The PDK used here is ASAP7 with modified .lib files: the timing, capacitance and power values were changed, while the .lef, .gds and wire RC files are unchanged. All results below are for the modified .lib, and differ from what the original PDK gives.

===== src/rtl/mem_access_unit.sv =====
// Load/store unit between the core's LSU request and a doubleword memory port.
// Handles alignment faults, byte-lane steering, load extension and an ack timeout.
module mem_access_unit #(
    parameter int unsigned TIMEOUT = 255
) (
    input  logic        clk,
    input  logic        rstn,
    input  logic        ls_valid,
    input  logic        ls_we,
    input  logic [2:0]  ls_funct3,
    input  logic [63:0] ls_addr,
    input  logic [63:0] ls_wdata,
    output logic        ls_done,
    output logic [63:0] ls_rdata,
    output logic        ls_stall,
    output logic [1:0]  ls_fault,
    output logic        mem_req,
    output logic        mem_we,
    output logic [63:0] mem_addr,
    output logic [63:0] mem_wdata,
    output logic [7:0]  mem_wmask,
    input  logic        mem_ack,
    input  logic [63:0] mem_rdata
);

    localparam int unsigned CntW = (TIMEOUT > 1) ? $clog2(TIMEOUT + 1) : 1;

    typedef enum logic [1:0] {StIdle, StReq, StDone} state_e;

    state_e          state_q;
    logic [CntW-1:0] cnt_q;
    logic [CntW-1:0] cnt_d;
    logic            we_q;
    logic [2:0]      funct3_q;
    logic [2:0]      off_q;

    logic            misaligned;
    logic [7:0]      wmask_base;
    logic [7:0]      wmask_new;
    logic [63:0]     wdata_new;
    logic [63:0]     rdata_sh;
    logic [63:0]     load_ext;

    // Width comes from funct3[1:0] for both loads and stores; 111 is not a legal load.
    always_comb begin
        misaligned = 1'b0;
        wmask_base = 8'h01;
        case (ls_funct3[1:0])
            2'b00: begin
                misaligned = 1'b0;
                wmask_base = 8'h01;
            end
            2'b01: begin
                misaligned = ls_addr[0];
                wmask_base = 8'h03;
            end
            2'b10: begin
                misaligned = |ls_addr[1:0];
                wmask_base = 8'h0F;
            end
            default: begin
                misaligned = |ls_addr[2:0];
                wmask_base = 8'hFF;
            end
        endcase
        if (!ls_we && (ls_funct3 == 3'b111)) begin
            misaligned = 1'b1;
        end
        wmask_new = ls_we ? (wmask_base << ls_addr[2:0]) : 8'h00;
        wdata_new = ls_wdata << {ls_addr[2:0], 3'b000};
    end

    always_comb begin
        rdata_sh = mem_rdata >> {off_q, 3'b000};
        load_ext = 64'h0;
        case (funct3_q)
            3'b000:  load_ext = {{56{rdata_sh[7]}}, rdata_sh[7:0]};
            3'b001:  load_ext = {{48{rdata_sh[15]}}, rdata_sh[15:0]};
            3'b010:  load_ext = {{32{rdata_sh[31]}}, rdata_sh[31:0]};
            3'b011:  load_ext = rdata_sh;
            3'b100:  load_ext = {56'h0, rdata_sh[7:0]};
            3'b101:  load_ext = {48'h0, rdata_sh[15:0]};
            3'b110:  load_ext = {32'h0, rdata_sh[31:0]};
            default: load_ext = 64'h0;
        endcase
    end

    assign cnt_d    = cnt_q + 1'b1;
    assign ls_stall = ((state_q == StIdle) && ls_valid) || (state_q == StReq);

    always_ff @(posedge clk) begin
        if (!rstn) begin
            state_q   <= StIdle;
            cnt_q     <= '0;
            we_q      <= 1'b0;
            funct3_q  <= 3'b000;
            off_q     <= 3'b000;
            mem_req   <= 1'b0;
            mem_we    <= 1'b0;
            mem_addr  <= 64'h0;
            mem_wdata <= 64'h0;
            mem_wmask <= 8'h00;
            ls_done   <= 1'b0;
            ls_rdata  <= 64'h0;
            ls_fault  <= 2'b00;
        end else begin
            unique case (state_q)
                StIdle: begin
                    if (ls_valid) begin
                        if (misaligned) begin
                            state_q  <= StDone;
                            ls_done  <= 1'b1;
                            ls_fault <= 2'b01;
                            ls_rdata <= 64'h0;
                        end else begin
                            state_q   <= StReq;
                            cnt_q     <= '0;
                            we_q      <= ls_we;
                            funct3_q  <= ls_funct3;
                            off_q     <= ls_addr[2:0];
                            mem_req   <= 1'b1;
                            mem_we    <= ls_we;
                            mem_addr  <= {ls_addr[63:3], 3'b000};
                            mem_wdata <= wdata_new;
                            mem_wmask <= wmask_new;
                        end
                    end
                end
                StReq: begin
                    // An ack in the final counted cycle still completes cleanly.
                    if (mem_ack) begin
                        state_q  <= StDone;
                        mem_req  <= 1'b0;
                        ls_done  <= 1'b1;
                        ls_fault <= 2'b00;
                        ls_rdata <= we_q ? 64'h0 : load_ext;
                    end else if (cnt_d == CntW'(TIMEOUT)) begin
                        state_q  <= StDone;
                        cnt_q    <= cnt_d;
                        mem_req  <= 1'b0;
                        ls_done  <= 1'b1;
                        ls_fault <= 2'b10;
                        ls_rdata <= 64'h0;
                    end else begin
                        cnt_q <= cnt_d;
                    end
                end
                StDone: begin
                    state_q  <= StIdle;
                    ls_done  <= 1'b0;
                    ls_fault <= 2'b00;
                end
                default: begin
                    state_q <= StIdle;
                end
            endcase
        end
    end

endmodule


===== config.mk =====
export PLATFORM = asap7
export DESIGN_NAME = mem_access_unit
export DESIGN_NICKNAME = d
export VERILOG_FILES = /design/src/rtl/mem_access_unit.sv
export SDC_FILE = /design/constraint.sdc
export NUM_CORES = 1
export LEC_CHECK = 0
export ABC_AREA = 1
export BUFFER_PORTS_ARGS = -buffer_cell BUFx4_ASAP7_75t_R
export CORE_MARGIN = 0.5
export CORE_UTILIZATION = 50
export CORNER = TC
export CTS_CLUSTER_DIAMETER = 50
export DETAILED_ROUTE_END_ITERATION = 10
export GPL_ROUTABILITY_DRIVEN = 0
export PLACE_DENSITY = 0.75
export SETUP_SLACK_MARGIN = 2.0
export SLEW_MARGIN = 20
export SYNTH_ARGS = -nofsm -noshare
export SYNTH_HDL_FRONTEND = slang
export SYNTH_SLANG_ARGS = --single-unit
export TC_NLDM_LIB_FILES = /design/modified/asap7sc7p5t_AO_RVT_TT_nldm_211120.lib /design/modified/asap7sc7p5t_INVBUF_RVT_TT_nldm_220122.lib /design/modified/asap7sc7p5t_OA_RVT_TT_nldm_211120.lib /design/modified/asap7sc7p5t_SIMPLE_RVT_TT_nldm_211120.lib /design/modified/asap7sc7p5t_SEQ_RVT_TT_nldm_220123.lib
export TNS_END_PERCENT = 30

===== constraint.sdc =====
# times in ps, capacitances in fF
create_clock -name clk -period 400 [get_ports clk]
set_input_delay 0 -clock clk [delete_from_list [all_inputs] [get_ports clk]]
set_output_delay 0 -clock clk [all_outputs]
set_load 0.5 [all_outputs]

===== asap7_excerpts/config.mk =====
# From asap7/config.mk (excerpt)
# A value set with ?= is a default, which the design's own settings replace.
export DONT_USE_CELLS          = *x1p*_ASAP7* *xp*_ASAP7*
export DONT_USE_CELLS          += SDF* ICG*
export MIN_ROUTING_LAYER       ?= M2
export MIN_CLK_ROUTING_LAYER   ?= M4
export MAX_ROUTING_LAYER       ?= M7

===== asap7_excerpts/tech.lef =====
# From asap7/lef/asap7_tech_1x_201209.lef (excerpt)
LAYER M2
  TYPE ROUTING ;
  DIRECTION HORIZONTAL ;
  WIDTH 0.018 ;
  PITCH 0.045 0.036 ;
END M2
LAYER M3
  TYPE ROUTING ;
  DIRECTION VERTICAL ;
  PITCH 0.036 ;
  WIDTH 0.018 ;
END M3
LAYER M4
  TYPE ROUTING ;
  DIRECTION HORIZONTAL ;
  PITCH 0.048 ;
  WIDTH 0.024 ;
END M4
LAYER M5
  TYPE ROUTING ;
  DIRECTION VERTICAL ;
  PITCH 0.048 ;
  WIDTH 0.024 ;
END M5
LAYER M6
  TYPE ROUTING ;
  DIRECTION HORIZONTAL ;
  PITCH 0.064 ;
  WIDTH 0.032 ;
END M6
LAYER M7
  TYPE ROUTING ;
  DIRECTION VERTICAL ;
  PITCH 0.064 ;
  WIDTH 0.032 ;
  TYPE ROUTING ;
  DIRECTION VERTICAL ;
END M7
# From asap7/lef/asap7sc7p5t_28_R_1x_220121a.lef (excerpt)
SITE asap7sc7p5t
  CLASS CORE ;
  SIZE 0.054 BY 0.270 ;
END asap7sc7p5t

===== asap7_excerpts/setRC.tcl =====
# From asap7/setRC.tcl (excerpt)
# Resistance in kohm and capacitance in fF, per um of wire. Final timing uses extracted values instead.
set_layer_rc -layer M2 -resistance 4.62311E-02 -capacitance 1.84542E-01
set_layer_rc -layer M3 -resistance 3.63251E-02 -capacitance 1.53955E-01
set_layer_rc -layer M4 -resistance 2.03083E-02 -capacitance 1.89434E-01
set_layer_rc -layer M5 -resistance 1.93005E-02 -capacitance 1.71593E-01
set_layer_rc -layer M6 -resistance 1.18619E-02 -capacitance 1.76146E-01
set_layer_rc -layer M7 -resistance 1.25311E-02 -capacitance 1.47030E-01
set_wire_rc -signal -resistance 3.23151E-02 -capacitance 1.73323E-01
set_wire_rc -clock -resistance 5.13971E-02 -capacitance 1.44549E-01

===== asap7_excerpts/modified/cells.lib =====
/* Modified .lib (not the original ASAP7 values) */
/* Excerpt of the modified library that the flow read. Cells: for some kinds of gate, the type with
   the most total area after synthesis. It also covers part of the worst setup path after layout.
   Some of that path's arcs have their delay table, with only the index points near the path's slews
   and loads. Further tables are examples, with their first few index points only. All files have
   the units and conditions of the first. Everything else is left out. */
/* /design/modified/asap7sc7p5t_AO_RVT_TT_nldm_211120.lib (modified) */
library (asap7sc7p5t_AO_RVT_TT_nldm_211120) {
  delay_model : table_lookup;
  capacitive_load_unit (1,ff);
  leakage_power_unit : "1pW";
  time_unit : "1ps";
  voltage_unit : "1V";
  input_threshold_pct_fall : 50;
  input_threshold_pct_rise : 50;
  nom_voltage : 0.7;
  output_threshold_pct_fall : 50;
  output_threshold_pct_rise : 50;
  slew_lower_threshold_pct_fall : 10;
  slew_lower_threshold_pct_rise : 10;
  slew_upper_threshold_pct_fall : 90;
  slew_upper_threshold_pct_rise : 90;
  lu_table_template (delay_template_7x7_x1) {
    variable_1 : input_net_transition;
    variable_2 : total_output_net_capacitance;
  }
  power_lut_template (power_template_7x7_x1) {
    variable_1 : input_transition_time;
    variable_2 : total_output_net_capacitance;
  }
  cell (AO21x1_ASAP7_75t_R) {
    area : 0.08748;
    leakage_power () {
      value : 184.426;
    }
    pin (Y) {
      direction : output;
      function : "(A1 * A2) + (B)";
      max_capacitance : 46.08;
      internal_power () {
        related_pin : "B";
        when : "(!A1 * !A2)";
        rise_power (power_template_7x7_x1) {
          index_1 ("5, 10, 20");
          index_2 ("0.72, 1.44, 2.88");
          values ( \
            "0.132404, 0.137715, 0.142063", \
            "0.126955, 0.131965, 0.136473", \
            "0.121615, 0.125838, 0.131527" \
          );
        }
      }
    }
    pin (A1) {
      direction : input;
      capacitance : 0.689471;
      rise_capacitance : 0.689471;
      fall_capacitance : 0.678874;
    }
    pin (A2) {
      direction : input;
      capacitance : 0.706825;
      rise_capacitance : 0.706825;
      fall_capacitance : 0.706316;
    }
    pin (B) {
      direction : input;
      capacitance : 0.707714;
      rise_capacitance : 0.699992;
      fall_capacitance : 0.707714;
    }
  }
  cell (AO31x2_ASAP7_75t_R) {
    area : 0.23328;
    pin (Y) {
      direction : output;
      function : "(A1 * A2 * A3) + (B)";
      max_capacitance : 92.16;
      timing () {
        related_pin : "A2";
        timing_sense : positive_unate;
        timing_type : combinational;
        cell_fall (delay_template_7x7_x1) {
          index_1 ("5, 10, 20");
          index_2 ("1.44, 2.88");
          values ( \
            "20.1656, 23.3564", \
            "21.5908, 24.799", \
            "24.2646, 27.4568" \
          );
        }
      }
    }
    pin (A1) {
      direction : input;
      capacitance : 1.37337;
      rise_capacitance : 1.3584;
      fall_capacitance : 1.37337;
    }
    pin (A2) {
      direction : input;
      capacitance : 1.27837;
      rise_capacitance : 1.27837;
      fall_capacitance : 1.27595;
    }
    pin (A3) {
      direction : input;
      capacitance : 1.26561;
      rise_capacitance : 1.26561;
      fall_capacitance : 1.26208;
    }
    pin (B) {
      direction : input;
      capacitance : 1.1306;
      rise_capacitance : 1.1306;
      fall_capacitance : 1.12908;
    }
  }
}
/* /design/modified/asap7sc7p5t_INVBUF_RVT_TT_nldm_220122.lib (modified) */
library (asap7sc7p5t_INVBUF_RVT_TT_nldm_211120) {
  lu_table_template (delay_template_7x7_x1) {
    variable_1 : input_net_transition;
    variable_2 : total_output_net_capacitance;
  }
  cell (BUFx12f_ASAP7_75t_R) {
    area : 0.26244;
    pin (Y) {
      direction : output;
      function : "A";
      max_capacitance : 368.64;
      timing () {
        related_pin : "A";
        timing_sense : positive_unate;
        timing_type : combinational;
        cell_fall (delay_template_7x7_x1) {
          index_1 ("20, 40, 80");
          index_2 ("11.52, 23.04");
          values ( \
            "26.8584, 31.2595", \
            "33.6279, 38.1507", \
            "43.0003, 47.7264" \
          );
        }
      }
    }
    pin (A) {
      direction : input;
      capacitance : 2.67088;
      rise_capacitance : 2.67088;
      fall_capacitance : 2.66921;
    }
  }
  cell (BUFx2_ASAP7_75t_R) {
    area : 0.0729;
    leakage_power () {
      value : 286.495;
    }
    pin (Y) {
      direction : output;
      function : "A";
      max_capacitance : 92.16;
    }
    pin (A) {
      direction : input;
      capacitance : 0.609078;
      rise_capacitance : 0.609078;
      fall_capacitance : 0.609022;
    }
  }
  cell (INVx1_ASAP7_75t_R) {
    area : 0.04374;
    leakage_power () {
      value : 101.294;
    }
    pin (Y) {
      direction : output;
      function : "!A";
      max_capacitance : 46.08;
    }
    pin (A) {
      direction : input;
      capacitance : 0.564134;
      rise_capacitance : 0.564134;
      fall_capacitance : 0.563879;
    }
  }
  cell (INVx6_ASAP7_75t_R) {
    area : 0.11664;
    pin (Y) {
      direction : output;
      function : "!A";
      max_capacitance : 368.64;
      timing () {
        related_pin : "A";
        timing_sense : negative_unate;
        timing_type : combinational;
        cell_rise (delay_template_7x7_x1) {
          index_1 ("20, 40, 80");
          index_2 ("5.76, 11.52");
          values ( \
            "21.193, 28.6843", \
            "28.4605, 38.8133", \
            "38.3632, 52.5771" \
          );
        }
      }
    }
    pin (A) {
      direction : input;
      capacitance : 3.16902;
      rise_capacitance : 3.16902;
      fall_capacitance : 3.16809;
    }
  }
}
/* /design/modified/asap7sc7p5t_OA_RVT_TT_nldm_211120.lib (modified) */
library (asap7sc7p5t_OA_RVT_TT_nldm_211120) {
  lu_table_template (delay_template_7x7_x1) {
    variable_1 : input_net_transition;
    variable_2 : total_output_net_capacitance;
  }
  power_lut_template (power_template_7x7_x1) {
    variable_1 : input_transition_time;
    variable_2 : total_output_net_capacitance;
  }
  cell (OA21x2_ASAP7_75t_R) {
    area : 0.10206;
    leakage_power () {
      value : 328.971;
    }
    pin (Y) {
      direction : output;
      function : "(A1 * B) + (A2 * B)";
      max_capacitance : 92.16;
      internal_power () {
        related_pin : "B";
        when : "(!A1 * A2)";
        rise_power (power_template_7x7_x1) {
          index_1 ("5, 10");
          index_2 ("1.44, 2.88, 5.76");
          values ( \
            "0.231703, 0.2429, 0.25426", \
            "0.226764, 0.237623, 0.249273" \
          );
        }
      }
    }
    pin (A1) {
      direction : input;
      capacitance : 0.671168;
      rise_capacitance : 0.662045;
      fall_capacitance : 0.671168;
    }
    pin (A2) {
      direction : input;
      capacitance : 0.707718;
      rise_capacitance : 0.706548;
      fall_capacitance : 0.707718;
    }
    pin (B) {
      direction : input;
      capacitance : 0.692911;
      rise_capacitance : 0.692911;
      fall_capacitance : 0.683784;
    }
  }
  cell (OAI21x1_ASAP7_75t_R) {
    area : 0.11664;
    pin (Y) {
      direction : output;
      function : "(!A1 * !A2) + (!B)";
      max_capacitance : 46.08;
      timing () {
        related_pin : "A2";
        timing_sense : negative_unate;
        timing_type : combinational;
        cell_fall (delay_template_7x7_x1) {
          index_1 ("10, 20, 40");
          index_2 ("0.72, 1.44, 2.88");
          values ( \
            "10.6144, 13.0592, 17.8746", \
            "12.8982, 15.6578, 20.7088", \
            "16.312, 19.6456, 25.4916" \
          );
        }
      }
    }
    pin (A1) {
      direction : input;
      capacitance : 1.346;
      rise_capacitance : 1.346;
      fall_capacitance : 1.32743;
    }
    pin (A2) {
      direction : input;
      capacitance : 1.15252;
      rise_capacitance : 1.15252;
      fall_capacitance : 1.15243;
    }
    pin (B) {
      direction : input;
      capacitance : 1.51333;
      rise_capacitance : 1.51075;
      fall_capacitance : 1.51333;
    }
  }
}
/* /design/modified/asap7sc7p5t_SIMPLE_RVT_TT_nldm_211120.lib (modified) */
library (asap7sc7p5t_SIMPLE_RVT_TT_nldm_211120) {
  lu_table_template (delay_template_7x7_x1) {
    variable_1 : input_net_transition;
    variable_2 : total_output_net_capacitance;
  }
  cell (AND2x2_ASAP7_75t_R) {
    area : 0.08748;
    leakage_power () {
      value : 314.551;
    }
    pin (Y) {
      direction : output;
      function : "(A * B)";
      max_capacitance : 92.16;
      timing () {
        related_pin : "A";
        timing_sense : positive_unate;
        timing_type : combinational;
        cell_rise (delay_template_7x7_x1) {
          index_1 ("5, 10, 20");
          index_2 ("1.44, 2.88");
          values ( \
            "33.7492, 39.9725", \
            "35.8529, 42.0574", \
            "39.8624, 46.0563" \
          );
        }
      }
    }
    pin (A) {
      direction : input;
      capacitance : 0.555825;
      rise_capacitance : 0.555825;
      fall_capacitance : 0.540618;
    }
    pin (B) {
      direction : input;
      capacitance : 0.60527;
      rise_capacitance : 0.604929;
      fall_capacitance : 0.60527;
    }
  }
  cell (NAND2x1_ASAP7_75t_R) {
    area : 0.08748;
    leakage_power () {
      value : 208.929;
    }
    pin (Y) {
      direction : output;
      function : "(!A) + (!B)";
      max_capacitance : 46.08;
    }
    pin (A) {
      direction : input;
      capacitance : 0.81195;
      rise_capacitance : 0.81195;
      fall_capacitance : 0.782256;
    }
    pin (B) {
      direction : input;
      capacitance : 0.812071;
      rise_capacitance : 0.810851;
      fall_capacitance : 0.812071;
    }
  }
  cell (NAND2x2_ASAP7_75t_R) {
    area : 0.1458;
    pin (Y) {
      direction : output;
      function : "(!A) + (!B)";
      max_capacitance : 92.16;
      timing () {
        related_pin : "B";
        timing_sense : negative_unate;
        timing_type : combinational;
        cell_fall (delay_template_7x7_x1) {
          index_1 ("10, 20, 40");
          index_2 ("1.44, 2.88");
          values ( \
            "12.089, 15.285", \
            "15.1354, 19.3809", \
            "19.041, 24.9168" \
          );
        }
      }
    }
    pin (A) {
      direction : input;
      capacitance : 1.57608;
      rise_capacitance : 1.57608;
      fall_capacitance : 1.51498;
    }
    pin (B) {
      direction : input;
      capacitance : 1.67241;
      rise_capacitance : 1.67127;
      fall_capacitance : 1.67241;
    }
  }
  cell (NOR2x1_ASAP7_75t_R) {
    area : 0.08748;
    leakage_power () {
      value : 183.821;
    }
    pin (Y) {
      direction : output;
      function : "(!A * !B)";
      max_capacitance : 46.08;
    }
    pin (A) {
      direction : input;
      capacitance : 0.901224;
      rise_capacitance : 0.867369;
      fall_capacitance : 0.901224;
    }
    pin (B) {
      direction : input;
      capacitance : 0.915462;
      rise_capacitance : 0.915462;
      fall_capacitance : 0.913239;
    }
  }
  cell (NOR2x2_ASAP7_75t_R) {
    area : 0.1458;
    pin (Y) {
      direction : output;
      function : "(!A * !B)";
      max_capacitance : 92.16;
      timing () {
        related_pin : "B";
        timing_sense : negative_unate;
        timing_type : combinational;
        cell_fall (delay_template_7x7_x1) {
          index_1 ("20, 40");
          index_2 ("1.44, 2.88");
          values ( \
            "14.1646, 17.934", \
            "18.5017, 23.6898" \
          );
        }
      }
    }
    pin (A) {
      direction : input;
      capacitance : 1.73771;
      rise_capacitance : 1.67638;
      fall_capacitance : 1.73771;
    }
    pin (B) {
      direction : input;
      capacitance : 1.84575;
      rise_capacitance : 1.84575;
      fall_capacitance : 1.83917;
    }
  }
  cell (OR2x2_ASAP7_75t_R) {
    area : 0.08748;
    leakage_power () {
      value : 321.398;
    }
    pin (Y) {
      direction : output;
      function : "(A) + (B)";
      max_capacitance : 92.16;
      timing () {
        related_pin : "A";
        timing_sense : positive_unate;
        timing_type : combinational;
        cell_rise (delay_template_7x7_x1) {
          index_1 ("5, 10, 20");
          index_2 ("1.44, 2.88, 5.76");
          values ( \
            "34.5767, 40.8815, 52.16", \
            "37.8736, 44.2082, 55.4919", \
            "44.1665, 50.4193, 61.6984" \
          );
        }
      }
    }
    pin (A) {
      direction : input;
      capacitance : 0.613128;
      rise_capacitance : 0.599504;
      fall_capacitance : 0.613128;
    }
    pin (B) {
      direction : input;
      capacitance : 0.630124;
      rise_capacitance : 0.630124;
      fall_capacitance : 0.628666;
    }
  }
  cell (TIELOx1_ASAP7_75t_R) {
    area : 0.04374;
    leakage_power () {
      value : 3.31118;
    }
    pin (L) {
      direction : output;
      function : "0";
    }
  }
  cell (XNOR2x2_ASAP7_75t_R) {
    area : 0.16038;
    leakage_power () {
      value : 539.304;
    }
    pin (Y) {
      direction : output;
      function : "(A * B) + (!A * !B)";
      max_capacitance : 92.16;
      timing () {
        related_pin : "A";
        timing_sense : positive_unate;
        timing_type : combinational;
        when : "B";
        cell_rise (delay_template_7x7_x1) {
          index_1 ("5, 10");
          index_2 ("1.44, 2.88");
          values ( \
            "25.2488, 29.5099", \
            "26.5801, 30.8406" \
          );
        }
      }
    }
    pin (A) {
      direction : input;
      capacitance : 1.00183;
      rise_capacitance : 0.997445;
      fall_capacitance : 1.00183;
    }
    pin (B) {
      direction : input;
      capacitance : 0.968558;
      rise_capacitance : 0.968558;
      fall_capacitance : 0.860843;
    }
  }
}
/* /design/modified/asap7sc7p5t_SEQ_RVT_TT_nldm_220123.lib (modified) */
library (asap7sc7p5t_SEQ_RVT_TT_nldm_220123) {
  lu_table_template (delay_template_7x7) {
    variable_1 : input_net_transition;
    variable_2 : total_output_net_capacitance;
  }
  power_lut_template (passive_power_template_7x1) {
    variable_1 : input_transition_time;
  }
  cell (DFFHQNx1_ASAP7_75t_R) {
    area : 0.2916;
    leakage_power () {
      value : 537.585;
    }
    pin (QN) {
      direction : output;
      function : "IQN";
      max_capacitance : 46.08;
    }
    pin (CLK) {
      direction : input;
      capacitance : 0.569683;
      rise_capacitance : 0.56936;
      fall_capacitance : 0.569683;
      internal_power () {
        when : "(!D * !QN)";
        fall_power (passive_power_template_7x1) {
          index_1 ("5, 10");
          values ( \
            "0.688604, 0.684486" \
          );
        }
      }
    }
    pin (D) {
      direction : input;
      capacitance : 0.670586;
      rise_capacitance : 0.670586;
      fall_capacitance : 0.666847;
    }
    ff (IQN,IQNN) {
      clocked_on : "CLK";
      next_state : "!D";
    }
  }
  cell (DFFHQNx3_ASAP7_75t_R) {
    area : 0.32076;
    pin (QN) {
      direction : output;
      function : "IQN";
      max_capacitance : 92.16;
      timing () {
        related_pin : "CLK";
        timing_sense : non_unate;
        timing_type : rising_edge;
        cell_fall (delay_template_7x7) {
          index_1 ("10, 20, 40");
          index_2 ("5.76, 11.52");
          values ( \
            "107.467, 123.394", \
            "111.926, 127.854", \
            "119.552, 135.473" \
          );
        }
      }
    }
    pin (CLK) {
      direction : input;
      capacitance : 0.570314;
      rise_capacitance : 0.570314;
      fall_capacitance : 0.56999;
    }
    pin (D) {
      direction : input;
      capacitance : 0.670416;
      rise_capacitance : 0.670416;
      fall_capacitance : 0.667169;
    }
    ff (IQN,IQNN) {
      clocked_on : "CLK";
      next_state : "!D";
    }
  }
}

Results with the modified .lib:
; ---- Word level (Yosys, flattened, before mapping)
; Cells that the tools add are included.
[totals]
register_bits = 218
elab_cells = 85
[classes]
n_addsub = 1
n_eq_ne = 17
shift = 3
mux = 34
n_bitwise = 1
n_reduce_logical = 17
[ops]
columns = operator, n
row1 = one-hot mux 64 bit (7 select lines), 1
row2 = 2-to-1 mux 64 bit, 5
row3 = one-hot mux 64 bit (2 select lines), 1
row4 = << shifter 64 x 6 -> 64 bit, 1
row5 = right shift 64 x 6 -> 64 bit, 1
row6 = 2-to-1 mux 8 bit, 4
row7 = one-hot mux 8 bit (3 select lines), 1
row8 = one-hot mux 8 bit (2 select lines), 1
row9 = AND reduction 4 bit, 4
row10 = 2-to-1 mux 2 bit, 7
row11 = "equality test 3 bit, second input constant", 4
row12 = 2-to-1 mux 1 bit, 9
row13 = "adder 8 x 1 -> 8 bit, second input constant", 1
row14 = "equality test 8 bit, second input constant", 1
row15 = "inequality test 2 bit, second input constant", 4
row16 = << shifter 8 x 3 -> 8 bit, 1
row17 = "equality test 3 x 2 -> 1 bit, second input constant", 2
row18 = one-hot mux 1 bit (3 select lines), 2
row19 = one-hot mux 2 bit (3 select lines), 1
row20 = "equality test 2 x 1 -> 1 bit, second input constant", 2
row21 = "equality test 2 bit, second input constant", 2
row22 = logical NOT 2 bit, 2
row23 = one-hot mux 2 bit (2 select lines), 1
row24 = "equality test 3 x 1 -> 1 bit, second input constant", 1
row25 = 13 further kinds, 14

; ---- Longest topological paths before layout
[logic_depth]
word_depth = 6
mapped_depth = 12
ltp_nobuf = 8

; ---- Worst setup path after synthesis
; No wires, ideal clock.
[synth_path]
path_kind = register -> register
from = register funct3_q[0]
to = register ls_rdata[31]
t_arrival_ps = 407.2
required_ps = 373.4
path_slack_ps = -33.8
stages_incl_launch_ff = 9
synth_period_minus_slack_ps = 433.8
cell_sequence = DFFHQNx1 -> INVx1 -> OR3x1 -> AOI21x1 -> NOR2x2 -> BUFx6f -> BUFx12f -> AO31x2 -> AOI21x1
[synth_between]
elab_chain_cells = 5
word_cells_on_any_way = 11
[synth_lines]
columns = element, line
row1 = start: declaration, 34  ; logic [2:0] funct3_q;
row2 = start signal: assignment, 119  ; funct3_q <= ls_funct3;
row3 = "equality test 3 bit, or another cell as far along", 76  ; case (funct3_q)
row4 = one-hot mux 64 bit (7 select lines) *, 76
row5 = 2-to-1 mux 64 bit *, 136  ; ls_rdata <= we_q ? 64'h0 : load_ext;
row6 = 2-to-1 mux 64 bit *, 131  ; if (mem_ack) begin
row7 = one-hot mux 64 bit (2 select lines) *, 107  ; unique case (state_q)
row8 = end signal: assignment, 136
row9 = end: declaration, 14  ; output logic [63:0] ls_rdata,
; Every way passes the cells marked *; elsewhere a longest branch is shown, timed or not.
; A chain may end at the register's enable or synchronous reset.

; ---- Final worst setup path
[layout_path]
from = register off_q[0]
to = register ls_rdata[45]
[layout_between]
elab_chain_cells = 5
[layout_lines]
columns = element, line
row1 = start: declaration, 35  ; logic [2:0] off_q;
row2 = start signal: assignment, 120  ; off_q <= ls_addr[2:0];
row3 = right shift 64 x 6 -> 64 bit, 74  ; rdata_sh = mem_rdata >> {off_q, 3'b000};
row4 = one-hot mux 64 bit (7 select lines), 76
row5 = 2-to-1 mux 64 bit, 136
row6 = 2-to-1 mux 64 bit, 131
row7 = one-hot mux 64 bit (2 select lines), 107
; No other way between the ends.

; ---- Use of the excerpt's cells after synthesis
[synth_cells_by_type]
columns = cell_type, n, total_area_um2
row1 = DFFHQNx1, 218, 63.569
row2 = OA21x2, 257, 26.229
row3 = AO21x1, 186, 16.271
row4 = NOR2x1, 154, 13.472
row5 = INVx1, 283, 12.378
row6 = OAI21x1, 104, 12.131
row7 = NAND2x1, 104, 9.098
row8 = BUFx2, 118, 8.602
row9 = AO31x2, 33, 7.698
row10 = AND2x2, 41, 3.587
row11 = OR2x2, 13, 1.137
row12 = BUFx12f, 2, 0.525
row13 = NAND2x2, 2, 0.292
row14 = NOR2x2, 2, 0.292
row15 = XNOR2x2, 1, 0.160
row16 = TIELOx1, 1, 0.044
row17 = types not in the excerpt (22), 298, 36.115
row18 = all cells, 1817, 211.600

; ---- Cell delays on the worst setup path of the routed design
; With extracted wires. A load is pins plus wire; the timer also models wire resistance, so a delay can differ from the table's value at that load.
[layout_launch]
path_kind = register -> register
launch_clk_at_ps = 119.8
[layout_path_arcs]
columns = cell_type, pins, edge_in_out, input_wire_delay_ps, in_slew_ps, output_load_fF, cell_delay_ps
row1 = DFFHQNx3, CLK->QN, rise->fall, 0.0, 20.0, 5.89, 112.2
row2 = INVx6, A->Y, fall->rise, 0.2, 53.9, 9.28, 38.8
row3 = BUFx6f, A->Y, rise->rise, 0.5, 47.3, 3.96, 30.0
row4 = NAND2x2, B->Y, rise->fall, 0.3, 12.9, 2.36, 15.1
row5 = AOI21x1, A2->Y, fall->rise, 0.3, 17.9, 1.44, 17.4
row6 = OAI21x1, A2->Y, rise->fall, 0.2, 36.1, 2.18, 21.7
row7 = AOI21x1, A2->Y, fall->rise, 0.2, 37.7, 1.97, 24.3
row8 = NOR2x2, B->Y, rise->fall, 0.2, 30.4, 2.37, 19.3
row9 = BUFx6f, A->Y, fall->fall, 0.2, 22.9, 17.94, 33.0
row10 = BUFx12f, A->Y, fall->fall, 4.0, 34.1, 11.88, 31.1
row11 = AO31x2, A2->Y, fall->fall, 1.9, 16.4, 1.38, 23.1
row12 = AOI21x1, A2->Y, fall->rise, 0.1, 11.2, 0.98, 13.6
[layout_path_end]
t_arrival_ps = 507.7
required_ps = 494.1
path_slack_ps = -13.6

Results with the modified .lib:
==> impl_metrics.json <==
{
  "outcome": "complete, but fails checks",
  "violations": "setup timing",
  "antenna_cells": 0,
  "worstPathMaxFanout": 8,
  "dpl.cell_count": 2310,
  "yosysMostFrequentCell": "INVx1",
  "clockBufferDepth": 3,
  "nFillCells": 1811,
  "cp.depth": 11,
  "cp_common_cell": "AOI21x1",
  "intPower_uw": 1960,
  "timing.hold.ws_ps": 6.03,
  "p_sw_uw": 702,
  "route.m3.wl_um": 3590,
  "layout-drive-gt1-share_pct": 55.0,
  "die-area_um2": 465,
  "grt_pass1_vias": 18849,
  "combPwrFrac_pct": 40.6,
  "cp_top_family": "buffers and inverters",
  "clock_latency_ps": 120,
  "grt_usage_pct": 16.2,
  "max_slew_margin_pct": 35.1,
  "p_clk_share_pct": 26.6,
  "drc_errors": 0,
  "crit_slowest_cell": "DFFHQNx3",
  "hold_depth": 6,
  "grt_pass1_wl_um": 9690,
  "cts-root-buf": "BUFx4",
  "grt_max_degree": 69,
  "die_w_um": 21.6,
  "worst_pin_slew_ps": 208,
  "slew_violations": 0,
  "fin_nets": 3005,
  "wl_m4_um": 958,
  "drt-vias-per-instance": 7.15,
  "ys_seq_area_share_pct": 30.0,
  "die_y_um": 21.6,
  "finalSetupTns_ps": -383,
  "ios": 406,
  "slowest_delay_ps": 112,
  "max_freq_ghz": 2.42,
  "postSynthAreaPerCell_um2": 0.116,
  "num_vias": 21222,
  "finalSetupViolations": 49,
  "startpoint_type": "register",
  "yosysTopAreaCell": "DFFHQNx1",
  "fin_crit_sh_pct": 103,
  "hpwl_um": 4220,
  "async_flop_share_pct": 0,
  "synth_area_um2": 212,
  "synthFlopType": "DFFHQNx1",
  "rr_worst_depth": 11,
  "required_ps": 494,
  "wire_per_inst_um": 2.38,
  "period_minus_slack_ps": 414,
  "final_hold_viol_count": 0,
  "htree_levels": 1,
  "yosys.area.top_type_share_pct": 30.0,
  "finalWorstSetupSlack_ps": -13.6,
  "cp_data_arrival_time_ps": 508,
  "core-area_um2": 421,
  "path_cells": "INVx6 > BUFx6f > NAND2x2 > AOI21x1 > OAI21x1 > AOI21x1 > NOR2x2 > BUFx6f > BUFx12f > AO31x2 > AOI21x1",
  "initial_core_util_pct": 50.3,
  "ys_warn_count": 1,
  "grt_overflow": 0,
  "drt-pass1-iter-count": 4,
  "end_kind": "register",
  "cts_buffers": 27,
  "synth.distinct_cells": 38,
  "tritoncts": "built",
  "p_sw_share_pct": 26.3,
  "yosys-top-cells-area": "DFFHQNx1 (30%), OA21x2 (12%), AO21x1 (7.7%)",
  "ant_nets": 0,
  "clk_pin_slew_worst_paths_ps": 20,
  "ys_ff_latch": 218,
  "p_per_area_nw_per_um2": 8640,
  "synth_cells": 1817,
  "maxCapViolCount": 0,
  "cts.sinks": 218,
  "row_count": 76,
  "skew_ps": 6.56,
  "worstHoldPathType": "primary input to register",
  "fin_cells": 2969,
  "finalPower_uw": 2670,
  "wl_m2_um": 2220,
  "register_area_um2": 63.6,
  "wirelength_um": 7060,
  "drt_iter0_drc": 436,
  "synthTopCellsByCount": "INVx1 (283), OA21x2 (257), DFFHQNx1 (218)",
  "leakagePower_uw": 0.618,
  "sequentialPowerShare_pct": 32.8,
  "multiInputGateArea_um2": 123,
  "dp_slack_ps": -1.72,
  "ir_worst_vdd_v": 0.00406,
  "port-buffer-count": 402,
  "critPathKind": "register to register",
  "synthToLayoutAreaGrowth_pct": 45.9,
  "crit_buf_inv": 4,
  "rsz0062_at_grt": "yes"
}
[cell usage in the layout (no fill, tap or decap), types with 4 or more instances in the layout]
cell	instances
AND2x2	39
AND3x1	21
AO21x1	185
AO22x1	20
AO31x2	33
AOI211x1	29
AOI21x1	139
BUFx10	4
BUFx12f	7
BUFx2	603
BUFx3	70
BUFx4	405
BUFx4f	7
BUFx6f	25
BUFx8	24
DFFHQNx1	215
INVx1	280
INVx2	8
INVx3	6
NAND2x1	99
NAND2x2	7
NAND3x1	6
NOR2x1	151
NOR2x2	5
OA211x2	7
OA21x2	257
OA22x2	11
OAI21x1	104
OR2x2	13
OR3x1	5
[metrics by stage]
stage / instance area [µm²] / util, %
final: 309 / 73.3
after global routing: 309 / 73.3
after CTS: 298 / 70.8
after detailed placement: 255 / 60.6
after global placement: 255 / 60.6
after floorplan: 212 / -
[final cells by class]
cell class | count | area share, %
Sequential cell | 218 | 20.6
Tap cell | 152 | 1.44
Tie cell | 3 | 0.0425
Clock inverter | 8 | 0.227
Clock buffer | 33 | 1.69
Timing Repair inverter | 1 | 0.0283
Inverter | 291 | 4.30
Multi-Input combinational cell | 1149 | 39.8
Timing Repair Buffer | 1114 | 31.8
[path summary, 6_finish.rpt]
| kind | from | to | slack [ps] |
|---|---|---|---|
| max | off_q[0]$_SDFFE_PN0P_ | ls_rdata[45]$_SDFFE_PN0P_ | -14 |
| min reg2reg | mem_wdata[44]$_SDFFE_PN0P_ | mem_wdata[44]$_SDFFE_PN0P_ | 76 |
| min | mem_rdata[61] | ls_rdata[61]$_SDFFE_PN0P_ | 6 |
| max reg2reg | off_q[0]$_SDFFE_PN0P_ | ls_rdata[45]$_SDFFE_PN0P_ | -14 |
[registers in the layout (all words and copies together) (netlist names)]
name       cells
cnt_q          8
funct3_q       3
ls_done        1
ls_fault       2
ls_rdata      64
mem_addr      61
mem_req        1
mem_wdata     64
mem_wmask      8
off_q          3
state_q        2
we_q           1
[worst min-delay path, delay by kind of cell]
| kind | cells | cell delay [ps] |
|---|---|---|
| AOI/OAI and AO/OA | 2 | 35 |
| and+or+nand+nor | 2 | 61 |
| buffers and inverters | 2 | 46 |
[layer usage]
metal	GRT usage (%)	part of all wire (%)
M2	35.7	31
M3	33.9	51
M4	5.74	14
M5	3.45	4.3
M6	0	0
M7	0	0
[kinds of logic after synthesis]
logic type             synth area share (%)
AO/OA/AOI/OAI                          42.4
XOR/XNOR                              0.152
buffers and inverters                  12.2
flip-flops                             30.0
other                                0.0207
AND/OR/NAND/NOR                        15.2
[what timing repair did]
action | 4_1_cts | 5_1_grt
hold buffers | 473 | 130
setup endpoints to repair | 72 | 87
hold endpoints to repair | 203 | 54
gates cloned | 3 | 1
resized for setup | 29 | 15
setup buffers | 6 | 5
pin swaps | 9 | 8
[power by group through the flow]
stage          clock network, µW  registers (µW)  logic, µW
2_1_floorplan                  0             897        561
3_3_place_gp                   0             901        827
3_5_place_dp                   0             901        829
4_1_cts                      708             872       1010
5_1_grt                      732             875       1100
6_report                     710             874       1080
Note: power is estimated with default switching activity, not from simulation.
